**config.mk**
```make
export PLATFORM = asap7
export DESIGN_NAME = fifo_wr_arbiter
export DESIGN_NICKNAME = d
export VERILOG_FILES = /design/src/rtl/fifo_arb_pkg.sv /design/src/rtl/rr_pick.sv /design/src/rtl/fifo_wr_arbiter.sv
export SDC_FILE = /design/constraint.sdc
export NUM_CORES = 1
export LEC_CHECK = 0
export ABC_CLOCK_PERIOD_IN_PS = 250
export BUFFER_PORTS_ARGS = -buffer_cell BUFx2_ASAP7_75t_R
export CORE_AREA = 2.5 2.5 8.2 8.4
export CORNER = BC
export DETAILED_ROUTE_END_ITERATION = 8
export DIE_AREA = 0 0 10.7 10.9
export PLACE_DENSITY_LB_ADDON = 0.05
export SLEW_MARGIN = 25
export SYNTH_ARGS = -nofsm -noshare
export SYNTH_HDL_FRONTEND = slang
export SYNTH_HIERARCHICAL = 1
export SYNTH_MINIMUM_KEEP_SIZE = 0
export SYNTH_SLANG_ARGS = --single-unit
```
**constraint.sdc**
```tcl
# times in ps, capacitances in fF
create_clock -name wr_clk -period 250 [get_ports wr_clk]
set_clock_uncertainty 5 [all_clocks]
set_input_delay 25 -clock wr_clk [delete_from_list [all_inputs] [get_ports wr_clk]]
set_output_delay 25 -clock wr_clk [all_outputs]
set_load 10 [all_outputs]
```
**src/rtl/fifo_arb_pkg.sv**
```systemverilog
// ---------------------------------------------------------------------------
// fifo_arb_pkg
//
// Shared types and helpers for the FIFO write-side arbiter slice.
//
// Contents:
//   arb_state_t        arbiter state (IDLE, BURST)
//   beat_cnt_width()   width of the per-burst beat counter for a given
//                      maximum burst length
//   DEFAULT_MAX_BURST  default burst limit used by the top level
//   DEFAULT_BEAT_CNT_W beat counter width for DEFAULT_MAX_BURST
//   rr_wrap()          modulo-NUM_REQ wrap for round-robin indices
// ---------------------------------------------------------------------------
package fifo_arb_pkg;

   typedef enum logic {
      IDLE  = 1'b0,
      BURST = 1'b1
   } arb_state_t;

   // The beat counter carries one extra bit above clog2(max_burst) so it can
   // hold the value reached after the final beat of a full-length burst.
   function automatic int beat_cnt_width(input int max_burst);
      return $clog2(max_burst) + 1;
   endfunction

   localparam int DEFAULT_MAX_BURST  = 4;
   localparam int DEFAULT_BEAT_CNT_W = beat_cnt_width(DEFAULT_MAX_BURST);

   // Wraps an index that is at most 2*num_req-2 back into 0..num_req-1.
   // Callers only ever add an offset smaller than num_req to a valid index,
   // so a single conditional subtract is enough.
   function automatic int rr_wrap(input int idx, input int num_req);
      if (idx >= num_req) begin
         return idx - num_req;
      end
      return idx;
   endfunction

endpackage

```
**src/rtl/rr_pick.sv**
```systemverilog
// ---------------------------------------------------------------------------
// rr_pick
//
// Purely combinational round-robin picker. Starting at rr_ptr and moving
// upward (modulo NUM_REQ), returns the index of the first requester whose
// req bit is set.
//
// Ports:
//   req        in   NUM_REQ   request vector
//   rr_ptr     in   ID_WIDTH  highest-priority index for this pick
//   grant_idx  out  ID_WIDTH  chosen index (0 when no request is pending)
//   any_req    out  1         at least one req bit is set
// ---------------------------------------------------------------------------
module rr_pick
   import fifo_arb_pkg::*;
#(
   parameter int NUM_REQ  = 4,
   parameter int ID_WIDTH = 2
) (
   input  logic [NUM_REQ-1:0]  req,
   input  logic [ID_WIDTH-1:0] rr_ptr,
   output logic [ID_WIDTH-1:0] grant_idx,
   output logic                any_req
);

   logic [ID_WIDTH-1:0] cand;

   // Scan from the lowest-priority offset down to offset 0 so that the last
   // match written, and therefore the winner, is the one closest to rr_ptr.
   always_comb begin
      grant_idx = '0;
      cand      = '0;
      for (int off = NUM_REQ - 1; off >= 0; off--) begin
         cand = ID_WIDTH'(rr_wrap(int'(rr_ptr) + off, NUM_REQ));
         if (req[cand]) begin
            grant_idx = cand;
         end
      end
   end

   assign any_req = |req;

endmodule

```
**src/rtl/fifo_wr_arbiter.sv**
```systemverilog
// ---------------------------------------------------------------------------
// fifo_wr_arbiter
//
// Shares one async-FIFO write port among NUM_REQ producers in the wr_clk
// domain. A producer is picked round-robin, then keeps the port until its
// burst ends (req_last, MAX_BURST beats, or it drops req), after which
// priority moves to the next index. The FIFO write strobe is gated with
// fifo_full, so the FIFO never sees a write while full.
//
// Ports:
//   wr_clk       in   1                   write-domain clock
//   rst          in   1                   synchronous active-high reset
//   arb_en       in   1                   allow new bursts to start
//   req          in   NUM_REQ             per-producer word valid
//   req_last     in   NUM_REQ             per-producer end of packet
//   req_data     in   NUM_REQ*DATA_WIDTH  packed producer words
//   ack          out  NUM_REQ             one-hot word accepted
//   fifo_full    in   1                   FIFO full flag
//   fifo_wr_en   out  1                   FIFO write strobe
//   fifo_wdata   out  DATA_WIDTH          FIFO write data
//   owner_valid  out  1                   a burst is in progress
//   owner_id     out  ID_WIDTH            index of the current owner
//   busy         out  1                   in a burst or any req pending
// ---------------------------------------------------------------------------
module fifo_wr_arbiter
   import fifo_arb_pkg::*;
#(
   parameter int NUM_REQ    = 4,
   parameter int DATA_WIDTH = 8,
   parameter int MAX_BURST  = DEFAULT_MAX_BURST,
   parameter int ID_WIDTH   = 2
) (
   input  logic                          wr_clk,
   input  logic                          rst,
   input  logic                          arb_en,
   input  logic [NUM_REQ-1:0]            req,
   input  logic [NUM_REQ-1:0]            req_last,
   input  logic [NUM_REQ*DATA_WIDTH-1:0] req_data,
   output logic [NUM_REQ-1:0]            ack,
   input  logic                          fifo_full,
   output logic                          fifo_wr_en,
   output logic [DATA_WIDTH-1:0]         fifo_wdata,
   output logic                          owner_valid,
   output logic [ID_WIDTH-1:0]           owner_id,
   output logic                          busy
);

   localparam int              BEAT_W    = beat_cnt_width(MAX_BURST);
   localparam logic [BEAT_W-1:0] LAST_BEAT = BEAT_W'(MAX_BURST - 1);

   arb_state_t          state_q;
   arb_state_t          state_d;
   logic [ID_WIDTH-1:0] owner_q;
   logic [ID_WIDTH-1:0] owner_d;
   logic [ID_WIDTH-1:0] rr_ptr_q;
   logic [ID_WIDTH-1:0] rr_ptr_d;
   logic [BEAT_W-1:0]   beat_cnt_q;
   logic [BEAT_W-1:0]   beat_cnt_d;

   logic [ID_WIDTH-1:0] grant_idx;
   logic                any_req;
   logic [ID_WIDTH-1:0] next_ptr;
   logic                owner_req;
   logic                owner_last;
   logic [DATA_WIDTH-1:0] word [NUM_REQ];

   // Unpack the flat data bus so the owner's word can be selected by index.
   for (genvar i = 0; i < NUM_REQ; i++) begin : g_unpack
      assign word[i] = req_data[i*DATA_WIDTH +: DATA_WIDTH];
   end

   rr_pick #(
      .NUM_REQ  (NUM_REQ),
      .ID_WIDTH (ID_WIDTH)
   ) u_rr_pick (
      .req       (req),
      .rr_ptr    (rr_ptr_q),
      .grant_idx (grant_idx),
      .any_req   (any_req)
   );

   assign owner_req  = req[owner_q];
   assign owner_last = req_last[owner_q];
   assign next_ptr   = ID_WIDTH'(rr_wrap(int'(owner_q) + 1, NUM_REQ));

   // State register. Reset is sampled on the clock so the whole block stays
   // in the single wr_clk domain with no asynchronous paths.
   always_ff @(posedge wr_clk) begin
      if (rst) begin
         state_q    <= IDLE;
         owner_q    <= '0;
         beat_cnt_q <= '0;
         rr_ptr_q   <= '0;
      end else begin
         state_q    <= state_d;
         owner_q    <= owner_d;
         beat_cnt_q <= beat_cnt_d;
         rr_ptr_q   <= rr_ptr_d;
      end
   end

   // Next-state and output decode. IDLE spends exactly one cycle choosing an
   // owner and never transfers data. In BURST the owner's word is always on
   // fifo_wdata and is strobed only when the FIFO has room. The write is also
   // suppressed while rst is high, so a burst interrupted by reset writes
   // nothing in the reset cycle and the producer keeps that word.
   always_comb begin
      state_d    = state_q;
      owner_d    = owner_q;
      beat_cnt_d = beat_cnt_q;
      rr_ptr_d   = rr_ptr_q;
      ack        = '0;
      fifo_wr_en = 1'b0;
      fifo_wdata = '0;

      unique case (state_q)
         IDLE: begin
            if (arb_en && any_req) begin
               owner_d    = grant_idx;
               beat_cnt_d = '0;
               state_d    = BURST;
            end
         end

         BURST: begin
            fifo_wdata   = word[owner_q];
            fifo_wr_en   = owner_req && !fifo_full && !rst;
            ack[owner_q] = fifo_wr_en;
            if (fifo_wr_en) begin
               beat_cnt_d = beat_cnt_q + 1'b1;
               if (owner_last || (beat_cnt_q == LAST_BEAT)) begin
                  state_d  = IDLE;
                  rr_ptr_d = next_ptr;
               end
            end else if (!owner_req) begin
               state_d  = IDLE;
               rr_ptr_d = next_ptr;
            end
         end

         default: begin
            state_d = IDLE;
         end
      endcase
   end

   assign owner_valid = (state_q == BURST);
   assign owner_id    = owner_q;
   assign busy        = (state_q == BURST) || any_req;

endmodule
```
# ---- After elaboration in Yosys (flattened, before gate mapping)
# Cells that the tools add are included.
dict set report totals {
  ff_bits 8
  romBits 0
  n_memories 0
  inputBits 44
  latchBits 0
  mem_bits_rw 0
  elab_cells 96
  output_inout_bits 17
}
dict set report classes {
  order_cmp 12
  n_bitwise 3
  n_div 0
  shifts 0
  n_addsub 10
  mul 0
  muxes 50
  n_eq_ne 5
  reduce_logical 12
}
# op n
set ops {}
lappend ops {{$mux 2} 17}
lappend ops {{$mux 8} 3}
lappend ops {{$mux 1} 17}
lappend ops {{$bmux 8 s2} 1}
lappend ops {{$ge 3x3->1 const B} 5}
lappend ops {{$lt 2x3->1 const B} 5}
lappend ops {{$bmux 1 s2} 6}
lappend ops {{$sub 2x1->2 const B} 5}
lappend ops {{$add 2x1->3 const B} 2}
lappend ops {{$add 2x2->3 const B} 2}
lappend ops {{$mux 3} 2}
lappend ops {{$ne 2x1->1 const B} 3}
lappend ops {{$pmux 3 s2} 1}
lappend ops {{$and 4x4->4} 1}
lappend ops {{$logic_and 1x1->1} 4}
lappend ops {{$mux 4} 1}
lappend ops {{$reduce_and 2->1} 2}
lappend ops {{$reduce_or 4->1} 1}
lappend ops {{$add 3x1->3 const B} 1}
lappend ops {{$eq 3x2->1 const B} 1}
lappend ops {{$ge 2x3->1 const B} 1}
lappend ops {{$not 2->3} 1}
lappend ops {{$reduce_and 3->1} 1}
lappend ops {{$demux 1 s2} 1}
lappend ops {{6 further kinds} 8}

# ---- Longest topological paths before layout
# Gate-level depths: netlist (run 1).
dict set report logic_depth {
  word_depth 10
  ltp_mapped 7
  depth_no_buf 7
}

# ---- Hierarchy
# Netlist (run 1), hierarchy kept.
# mod area_per_inst_um2 cells_each instances seq_area_each_um2
set modules_own_cells {}
lappend modules_own_cells {fifo_wr_arbiter 13.341 128 1 2.333}
lappend modules_own_cells {rr_pick 1.268 14 1 0.000}

# ---- Worst setup path after synthesis (run 1)
# Ideal clock, no wire load.
dict set report synth_path {
  path_kind {reg-to-output}
  start {register owner_q[1], in the netlist owner_id[1]}
  end {output ack[0]}
  path_buffers 0
  stages_incl_launch_ff 6
  setup_slack_ps 31.7
  arrival_ps 188.3
  required_time_ps 220.0
  path_cell_list {DFFHQNx1 INVx1 OA211x2 OR3x2 INVx3 AND3x1}
}
dict set report synth_between {
  elab_chain_len 6
  elab_cells_between_ends 11
  classes_between {2 x order compare; 5 x mux; 1 x bitwise; 3 x reduce/logical}
}
# element line_no
set synth_lines {}
lappend synth_lines {{start, declared} fifo_wr_arbiter.sv:53} ;# logic [ID_WIDTH-1:0] owner_q;
lappend synth_lines {{start signal, assigned} fifo_wr_arbiter.sv:96} ;# owner_q <= owner_d;
lappend synth_lines {{$lt 2x3->1 (not written as such), or another cell as far along} fifo_wr_arbiter.sv:128} ;# ack[owner_q] = fifo_wr_en;
lappend synth_lines {{$logic_and 1x1->1 (not written as such) / $mux 1 (equally long branches)} {fifo_wr_arbiter.sv:128, fifo_wr_arbiter.sv:82}}
lappend synth_lines {{$mux 1 (not written as such) / $logic_and 1x1->1 (equally long branches)} {fifo_wr_arbiter.sv:128, fifo_wr_arbiter.sv:127}}
lappend synth_lines {{$demux 1 s2 / $logic_and 1x1->1 (equally long branches)} {fifo_wr_arbiter.sv:128, fifo_wr_arbiter.sv:127}}
lappend synth_lines {{$and 4x4->4 (no line) *} -}
lappend synth_lines {{$mux 4 *} fifo_wr_arbiter.sv:116} ;# unique case (state_q)
lappend synth_lines {{end, declared} fifo_wr_arbiter.sv:39} ;# output logic [NUM_REQ-1:0] ack,
# Every way passes the cells marked *; elsewhere a longest branch is shown, timed or not. The select of a mux whose other input is x is not followed.

# ---- Final worst setup path (run 1)
dict set report layout_path {
  start {register owner_q[0], in the netlist owner_id[0]}
  end {output fifo_wdata[3]}
}
dict set report layout_between {
  elab_chain_len 5
}
# element line_no
set layout_lines {}
lappend layout_lines {{$not 2->3 (not written as such)} fifo_wr_arbiter.sv:126} ;# fifo_wdata = word[owner_q];
lappend layout_lines {{$bmux 8 s2} fifo_wr_arbiter.sv:126}
lappend layout_lines {{$mux 8 (not written as such) (2 in series)} fifo_wr_arbiter.sv:126}
lappend layout_lines {{$mux 8} fifo_wr_arbiter.sv:116}
lappend layout_lines {{end, declared} fifo_wr_arbiter.sv:42} ;# output logic [DATA_WIDTH-1:0] fifo_wdata,
# Every way passes these cells. The select of a mux whose other input is x is not followed.

==> results.py, run 1 <==
metrics = {
    "floorplan": {
        "row_count": 21,
        "io-pin-count": 61,
        "fp.dieArea_um2": 116.6,
        "start_util_pct": 45.88,
        "die_w_um": 10.70,
        "core_um2": 31.84,
        "dieHeight_um": 10.90,
    },
    "timing": {
        "slew_violations": 0,
        "setup_ws_ps": 4.370,
        "fin_crit_ps": 245.6,
        "finalHoldViolCount": 0,
        "fmax_ghz": 4.071,
        "holdWs_ps": 8.626,
        "setup_violations": 0,
        "tns_ps": 0,
        "worst_pin_slew_ps": 63.05,
        "slew_headroom_pct": 80.30,
        "fin_crit_sh_pct": 98.25,
    },
    "global_routing": {
        "grt_pass1_wl_um": 689,
        "track_usage_pct": 4.586,
        "grt-ovfl-total": 0,
        "first_global_vias": 1467,
        "grt_max_degree": 23,
    },
    "worst_setup_path": {
        "critPathKind": "flip-flop to output pin",
        "startpoint_type": "flip-flop",
        "cp-end-kind": "output pin",
        "worstPathArrival_ps": 216,
        "crit_required_ps": 220,
        "cp_max_fo": 20,
    },
    "finish": {
        "postLayoutCoreUtil_pct": 62.96,
        "n_antenna_cell": 0,
        "area_growth_pct": 37.23,
        "finalNonFillerCells": 241,
        "n_fill_cell": 204,
        "layout.nets": 245,
        "drive_above_1_share_pct": 60.30,
        "multiInputGateArea_um2": 10.61,
        "seq_area_um2": 2.347,
    },
    "power_and_ir_drop": {
        "p_int_w": 0.0001278,
        "ir_worst_vdd_uv": 4695,
        "pwr-share-clk_pct": 15.2,
        "power_density_nw_per_um2": 10650,
        "power_switching_share_pct": 40.14,
        "leakagePower_nw": 13.25,
        "p_seq_share_pct": 27.2,
        "combinationalPowerShare_pct": 57.6,
        "netSwitchingPower_w": 0.00008571,
    },
    "yosys": {
        "synthFlopType": "DFFHQNx1",
        "synth.avg_cell_area_um2": 0.1029,
        "ys_top_cells_by_count": "AO21x1, AND2x2, INVx1, OA211x2, BUFx2",
        "ys_ff_latch": 8,
        "synth_area_leaders": "DFFHQNx1, AO21x1, AND2x2",
        "synth_warnings": 33,
        "synthArstFlopShare_pct": 0,
        "seq_area_frac_synth_pct": 15.97,
        "synth_top_area_share_pct": 15.97,
        "syn-cell-area_um2": 14.61,
        "syn_nets": 186,
        "yosysTopAreaCell": "DFFHQNx1",
        "syn_inst": 142,
        "yosysUniqueCellTypes": 25,
        "synth.most_common_cell": "AO21x1",
    },
    "clock_tree": {
        "cts_max_path_buffers": 2,
        "postCtsHoldBufs": 0,
        "cts_tree": "done",
        "path_clk_slew_ps": 12,
        "clk_latency_ps": 28,
        "numCtsBuffers": 3,
        "cts_root_buffer": "BUFx2",
        "cts_htree_levels": 1,
        "clock-sinks": 8,
    },
    "routing": {
        "drc": 0,
        "detail_route.first_pass.iterations": 3,
        "drt_iter0_drc": 47,
        "wl_m3_um": 181,
        "wl_um": 453,
        "wirelength_m2_um": 136,
        "ant_nets": 0,
        "via_per_inst": 6.141,
        "dr_wl_m4_um": 65,
        "wl_per_cell_um": 1.880,
        "vias": 1480,
    },
    "run": {
        "cap_violations": 0,
    },
    "placed_design": {
        "place_worst_setup_slack_ps": 14.57,
        "place_congestion": 0.4684,
        "post-place-cells": 237,
        "dpl.hpwl_um": 390.4,
        "portBuffers": 60,
    },
    "min_path": {
        "hold_path.class": "input port to flip-flop",
    },
    "outcome": {
        "status": "finished clean",
    },
}
==> flip-flops by register name (all words and copies together) (netlist names) <==
register	cells
beat_cnt_q	3
rr_ptr_q	2
owner_valid	1
owner_id	2
==> power by group through the flow <==
stage           logic, W  registers, W  clock network, W
2_1_floorplan  0.0000979     0.0000565                 0
4_1_cts         0.000122     0.0000581         0.0000327
6_report        0.000123     0.0000581         0.0000325
5_1_grt         0.000128     0.0000583         0.0000346
3_5_place_dp    0.000122     0.0000591                 0
3_3_place_gp    0.000121     0.0000591                 0
==> kinds of logic (layout without fill, tap and decap cells) <==
kind of cell	after synthesis	in the layout	synth area share, %
compound gates	45	45	33.93
xor+xnor	1	1	1.098
buf+inv	28	85	11.38
flops	8	8	15.97
simple gates	60	60	37.62
==> per-stage QoR <==
| stage | instance area, um2 | total power (W) |
|---|---|---|
| final | 20.05 | 0.0002136 |
| after global routing | 20.05 | 0.0002208 |
| after CTS | 19.93 | 0.0002131 |
| after detailed placement | 19.68 | 0.0001813 |
| after global placement | 19.68 | 0.0001804 |
| after floorplan | 14.61 | 0.0001544 |
==> final cells by class <==
type	count	share of cell area (%)
Clock buffer	3	1.091
Inverter	17	4.000
Tap cell	42	6.109
Multi-Input combinational cell	106	52.95
Timing Repair Buffer	65	24.15
Sequential cell	8	11.71
==> path summary, 6_finish.rpt <==
check | start | end | slack, ps | cells after the start
worst max-delay path | owner_id[0] | fifo_wdata[3] | 4 | 6
worst min-delay path | rst | beat_cnt_q[1] | 9 | 2
worst max register to register | owner_id[0] | owner_valid | 60 | 6
worst min register to register | rr_ptr_q[0] | rr_ptr_q[0] | 39 | 1
==> routing by layer <==
metal | track usage, % | up-vias | share of wire (%)
M1 | - | 604 | -
M2 | 7.541 | 729 | 30
M3 | 7.608 | 100 | 40
M4 | 3.366 | 47 | 14
M5 | 4.497 | 0 | 15
M6 | 0 | 0 | 0
M7 | 0 | - | 0
==> what timing repair did <==
item	CTS	global route
gates resized for setup	2	1
endpoints found under the setup margin	8	8
setup buffers	0	1
==> critical path: stages (launching register included) <==
cell	delay [ps]
DFFHQNx2	55
BUFx4f	27
AND2x2	20
AO21x1	16
OR2x2	16
OA211x2	24
BUFx2	26
==> layout by cell type, fill, tap and decap left out, drive strengths merged <==
cell type / netlist / layout
NAND2: 9 / 9
AND4: 2 / 2
AOI221: 2 / 2
OA22: 1 / 1
NOR2: 4 / 4
AO31: 1 / 1
INV: 17 / 17
OR4: 4 / 4
AOI21: 4 / 4
NAND3: 2 / 2
AO21: 19 / 19
OA21: 4 / 4
DFFHQN: 8 / 8
AND2: 18 / 18
OR2: 9 / 9
BUF: 11 / 68
OR3: 7 / 7
AND3: 5 / 5
AO32: 1 / 1
XNOR2: 1 / 1
OA211: 13 / 13
Power figures use the tool's default switching activity.
==> run 2, diff against run 1 <==
PLACE_DENSITY = 0.86   (was default)
PLACE_DENSITY_LB_ADDON = default   (was 0.05)
==> results.py, run 2 (synthesis gave the netlist of run 1 again) <==
metrics = {
    "outcome": {
        "status": "finished clean",
    },
    "clock_tree": {
        "postCtsSetupBuffers": 0,
        "cts_max_path_buffers": 2,
        "clock-sinks": 8,
        "cts_root_buffer": "BUFx2",
        "clk_latency_ps": 28,
        "path_clk_slew_ps": 11,
        "cts_htree_levels": 1,
        "cts_tree": "done",
        "numCtsBuffers": 3,
        "postCtsHoldBufs": 0,
    },
    "finish": {
        "final_common_cell": "BUFx2",
        "multiInputGateArea_um2": 10.61,
        "largest-register": "beat_cnt_q",
        "layout_common_cells": "BUFx2, AO21x1, AND2x2, INVx1, OA211x2",
        "area_growth_pct": 37.73,
        "n_antenna_cell": 0,
        "seq_area_um2": 2.347,
        "drive_above_1_share_pct": 59.80,
        "n_fill_cell": 196,
        "layout.nets": 245,
        "largest_reg_flops": 3,
        "postLayoutCoreUtil_pct": 63.19,
    },
    "worst_setup_path": {
        "cp-end-kind": "output pin",
        "ff2ff_setup_slack_ps": 53,
        "reg2reg_from": "owner_id[0]",
        "critPathKind": "flip-flop to output pin",
        "crit_start": "owner_id[0]",
        "worstPathArrival_ps": 212,
        "crit_required_ps": 220,
        "cp_max_fo": 10,
        "cp-endpoint": "ack[2]",
        "rr_worst_depth": 6,
        "rr_endpoint": "owner_valid",
        "startpoint_type": "flip-flop",
    },
    "placed_design": {
        "place_congestion": 0.4610,
        "portBuffers": 60,
        "dpl.hpwl_um": 397.9,
    },
    "floorplan": {
        "fp.dieArea_um2": 116.6,
        "dieHeight_um": 10.90,
        "start_util_pct": 45.88,
        "core_um2": 31.84,
        "io-pin-count": 61,
        "die_w_um": 10.70,
        "row_count": 21,
    },
    "timing": {
        "worst_pin_slew_ps": 57.15,
        "setup_violations": 0,
        "fmax_ghz": 4.140,
        "tns_ps": 0,
        "fin_crit_sh_pct": 96.63,
        "slew_violations": 0,
        "finalHoldViolCount": 0,
        "rsz0062_at_grt": "false",
        "slew_headroom_pct": 82.14,
        "fin_crit_ps": 241.6,
        "holdWs_ps": 8.780,
    },
    "global_routing": {
        "first_global_vias": 1388,
        "grt-ovfl-total": 0,
        "grt_max_degree": 17,
        "track_usage_pct": 4.680,
        "grt_pass1_wl_um": 697,
    },
    "power_and_ir_drop": {
        "ir_worst_vdd_uv": 5037,
        "pwr-share-clk_pct": 15.3,
        "p_int_w": 0.0001283,
        "netSwitchingPower_w": 0.00008605,
        "leakagePower_nw": 13.41,
        "power_density_nw_per_um2": 10650,
        "combinationalPowerShare_pct": 57.9,
        "power_switching_share_pct": 40.14,
        "p_seq_share_pct": 26.8,
    },
    "run": {
        "cap_violations": 0,
    },
    "routing": {
        "drt_iter0_drc": 53,
        "vias": 1456,
        "wl_um": 456,
        "drc": 0,
        "via_per_inst": 6.041,
        "detail_route.first_pass.iterations": 2,
        "wl_per_cell_um": 1.892,
        "ant_nets": 0,
    },
    "min_path": {
        "hold_path.class": "input port to flip-flop",
    },
}
==> run 2: worst min-delay path by stage <==
stage / to / startpoint / cells after the start / slack [ps]
CTS: beat_cnt_q[1] / rst / 2 / 8
global route: beat_cnt_q[1] / rst / 2 / 9
floorplan: rr_ptr_q[0] / rr_ptr_q[0] / 1 / 36
detailed placement: rr_ptr_q[1] / rr_ptr_q[1] / 1 / 38
finish: beat_cnt_q[0] / rst / 2 / 9
global placement: rr_ptr_q[0] / rr_ptr_q[0] / 1 / 37
==> run 2: cell type report <==
type                            instances  area share (%)
Multi-Input combinational cell        106           52.75
Tap cell                               42           6.087
Timing Repair Buffer                   65           24.49
Clock buffer                            3           1.087
Sequential cell                         8           11.67
Inverter                               17           3.913
==> run 2: what timing repair did <==
item                       4_1_cts  5_1_grt
gates resized for setup          0        6
setup endpoints to repair        0        4
hold endpoints to repair         0        0
==> run 2: metrics by stage <==
stage          total power (W)  setup slack, ps  std cells  instance area (um2)
4_1_cts              0.0002138            1.487        241                19.99
3_5_place_dp         0.0001820            34.06        238                19.77
2_1_floorplan        0.0001544            31.66        142                14.61
6_report             0.0002144            8.435        241                20.12
3_3_place_gp         0.0001813            35.96        238                19.77
5_1_grt              0.0002211           0.1254        241                20.12
==> run 2: power by group through the flow <==
| stage | registers, W | logic [W] | clock network, W |
|---|---|---|---|
| after global routing | 0.0000576 | 0.000129 | 0.0000345 |
| after global placement | 0.0000584 | 0.000123 | 0 |
| after detailed placement | 0.0000585 | 0.000124 | 0 |
| after CTS | 0.0000571 | 0.000124 | 0.0000328 |
| after floorplan | 0.0000565 | 0.0000979 | 0 |
| final | 0.0000574 | 0.000124 | 0.0000328 |
==> run 2: layer usage <==
metal	vias to the layer above	routed length [um]	track usage (%)
M5	0	69	3.952
M4	44	61	2.980
M2	692	149	8.725
M1	604	-	-
M3	116	175	7.710
M7	-	0	0
M6	0	0	0
==> run 2: critical path: stages, from the launching register on <==
cell      delay, ps
DFFHQNx1         44
BUFx6f           19
NAND2x1           7
OA211x2          28
OR3x2            30
INVx3            13
AND3x1           19
BUFx3            21
==> run 3, diff against run 2 <==
BUFFER_PORTS_ARGS = default   (was -buffer_cell BUFx2_ASAP7_75t_R)
CELL_PAD_IN_SITES_DETAIL_PLACEMENT = 1   (was default)
CELL_PAD_IN_SITES_GLOBAL_PLACEMENT = 2   (was default)
CORE_AREA = 1 1 7.7 7.9   (was 2.5 2.5 8.2 8.4)
DIE_AREA = 0 0 8.7 8.9   (was 0 0 10.7 10.9)
DONT_BUFFER_PORTS = 1   (was default)
PLACE_DENSITY = 0.85   (was 0.86)
==> results.py, run 3 (synthesis gave the netlist of run 1 again) <==
metrics = {
    "routing": {
        "vias": 1315,
        "detail_route.first_pass.iterations": 3,
        "drt_iter0_drc": 19,
        "via_per_inst": 6.542,
        "wl_um": 407,
        "wl_per_cell_um": 2.025,
        "drc": 0,
        "ant_nets": 0,
    },
    "global_routing": {
        "first_global_vias": 1369,
        "grt_max_degree": 21,
        "grt_pass1_wl_um": 621,
        "grt-ovfl-total": 0,
        "track_usage_pct": 6.372,
    },
    "worst_setup_path": {
        "worstPathArrival_ps": 213,
        "critPathKind": "flip-flop to output pin",
        "cp-end-kind": "output pin",
        "crit_path_cell_trace": "INVx1, OA211x2, OR3x2, INVx4, AND3x1, BUFx6f",
        "cp_max_fo": 9,
        "slowest_delay_ps": 51,
        "slowest_stage": "DFFHQNx2",
        "reg2reg_from": "owner_id[0]",
        "startpoint_type": "flip-flop",
        "crit_required_ps": 220,
        "crit_start": "owner_id[1]",
    },
    "floorplan": {
        "row_count": 25,
        "die_w_um": 8.700,
        "fp.dieArea_um2": 77.43,
        "core_um2": 44.83,
        "dieHeight_um": 8.900,
        "io-pin-count": 61,
        "start_util_pct": 32.58,
    },
    "power_and_ir_drop": {
        "leakagePower_nw": 11.88,
        "power_density_nw_per_um2": 11540,
        "ir_worst_vdd_uv": 2023,
        "power_w": 0.0001983,
    },
    "clock_tree": {
        "numCtsBuffers": 3,
        "cts_htree_levels": 1,
        "clk_latency_ps": 28,
        "cts_root_buffer": "BUFx2",
        "cts_max_path_buffers": 2,
        "cts_tree": "done",
        "path_clk_slew_ps": 12,
        "clock-sinks": 8,
    },
    "finish": {
        "layout_common_cells": "AO21x1, AND2x2, INVx1, OA211x2, BUFx3",
        "n_antenna_cell": 0,
        "postLayoutCoreUtil_pct": 38.31,
        "final_common_cell": "AO21x1",
        "largest-register": "beat_cnt_q",
        "finish.instance_area_um2": 17.18,
        "layout.nets": 197,
        "area_growth_pct": 17.57,
        "largest_reg_flops": 3,
        "drive_above_1_share_pct": 48.34,
        "finalNonFillerCells": 201,
    },
    "timing": {
        "fmax_ghz": 4.113,
        "holdWs_ps": 4.826,
        "finalHoldViolCount": 0,
        "fin_crit_ps": 243.1,
        "setup_violations": 0,
        "slew_violations": 0,
        "fin_crit_sh_pct": 97.25,
        "slew_headroom_pct": 83.63,
        "worst_pin_slew_ps": 52.37,
    },
    "placed_design": {
        "post-place-cells": 194,
        "portBuffers": 0,
        "place_congestion": 0.5259,
        "dpl.hpwl_um": 329.5,
        "placed_cell_area_um2": 16.56,
    },
    "run": {
        "cap_violations": 0,
    },
    "outcome": {
        "status": "finished clean",
    },
    "min_path": {
        "hold_start": "rst",
        "hold_path.class": "input port to flip-flop",
    },
}
-- run 3: final timing paths --
| check | slack (ps) | depth (start not counted) | end |
|---|---|---|---|
| worst max-delay path | 7 | 6 | ack[3] |
| worst min-delay path | 5 | 2 | beat_cnt_q[1] |
| worst max register to register | 56 | 6 | owner_valid |
| worst min register to register | 38 | 1 | rr_ptr_q[1] |
-- run 3: cell type report --
cell class	instances	area, um2
Fill cell	296	27.66
Tap cell	50	1.458
Inverter	17	0.8165
Timing Repair Buffer	17	1.706
Clock buffer	3	0.2187
Multi-Input combinational cell	106	10.61
Sequential cell	8	2.362
-- run 3: layer usage --
metal  share of wire [%]  wire length [um]  global-route usage [%]
M3                    44               180                   12.46
M2                    33               136                   11.74
M6                     0                 0                       0
M5                    14                57                   4.762
M7                     0                 0                       0
M4                   8.1                33                   2.326
-- run 3: repair_timing --
action / in CTS / in global routing
hold buffers: 1 / 0
resized for setup: 3 / 1
endpoints found under the setup margin: 12 / 4
setup buffers: 0 / 3
hold endpoints to repair: 6 / 0
cloned: 0 / 0
-- run 3: worst max-delay path: cells and delay by family, from the launching register on --
| kind | cells | cell delay, ps |
|---|---|---|
| AND/OR/NAND/NOR | 2 | 52 |
| flip-flops | 1 | 51 |
| buffers and inverters | 3 | 47 |
| AO/OA/AOI/OAI | 1 | 31 |
-- run 3: power by group --
group | internal (W) | switching, W | leakage [nW]
registers | 0.0000532 | 0.00000412 | 1.39
clock network | 0.0000161 | 0.0000177 | 0.130
logic | 0.0000477 | 0.0000594 | 10.4
total | 0.000117 | 0.0000812 | 11.9
-- run 3: through the flow --
step / worst slack [ps] / TNS, ps
2_1_floorplan: 31.66 / 0
3_3_place_gp: 20.31 / 0
3_5_place_dp: 14.99 / 0
4_1_cts: 1.066 / 0
5_1_grt: -0.7639 / -0.7639
6_report: 6.866 / 0
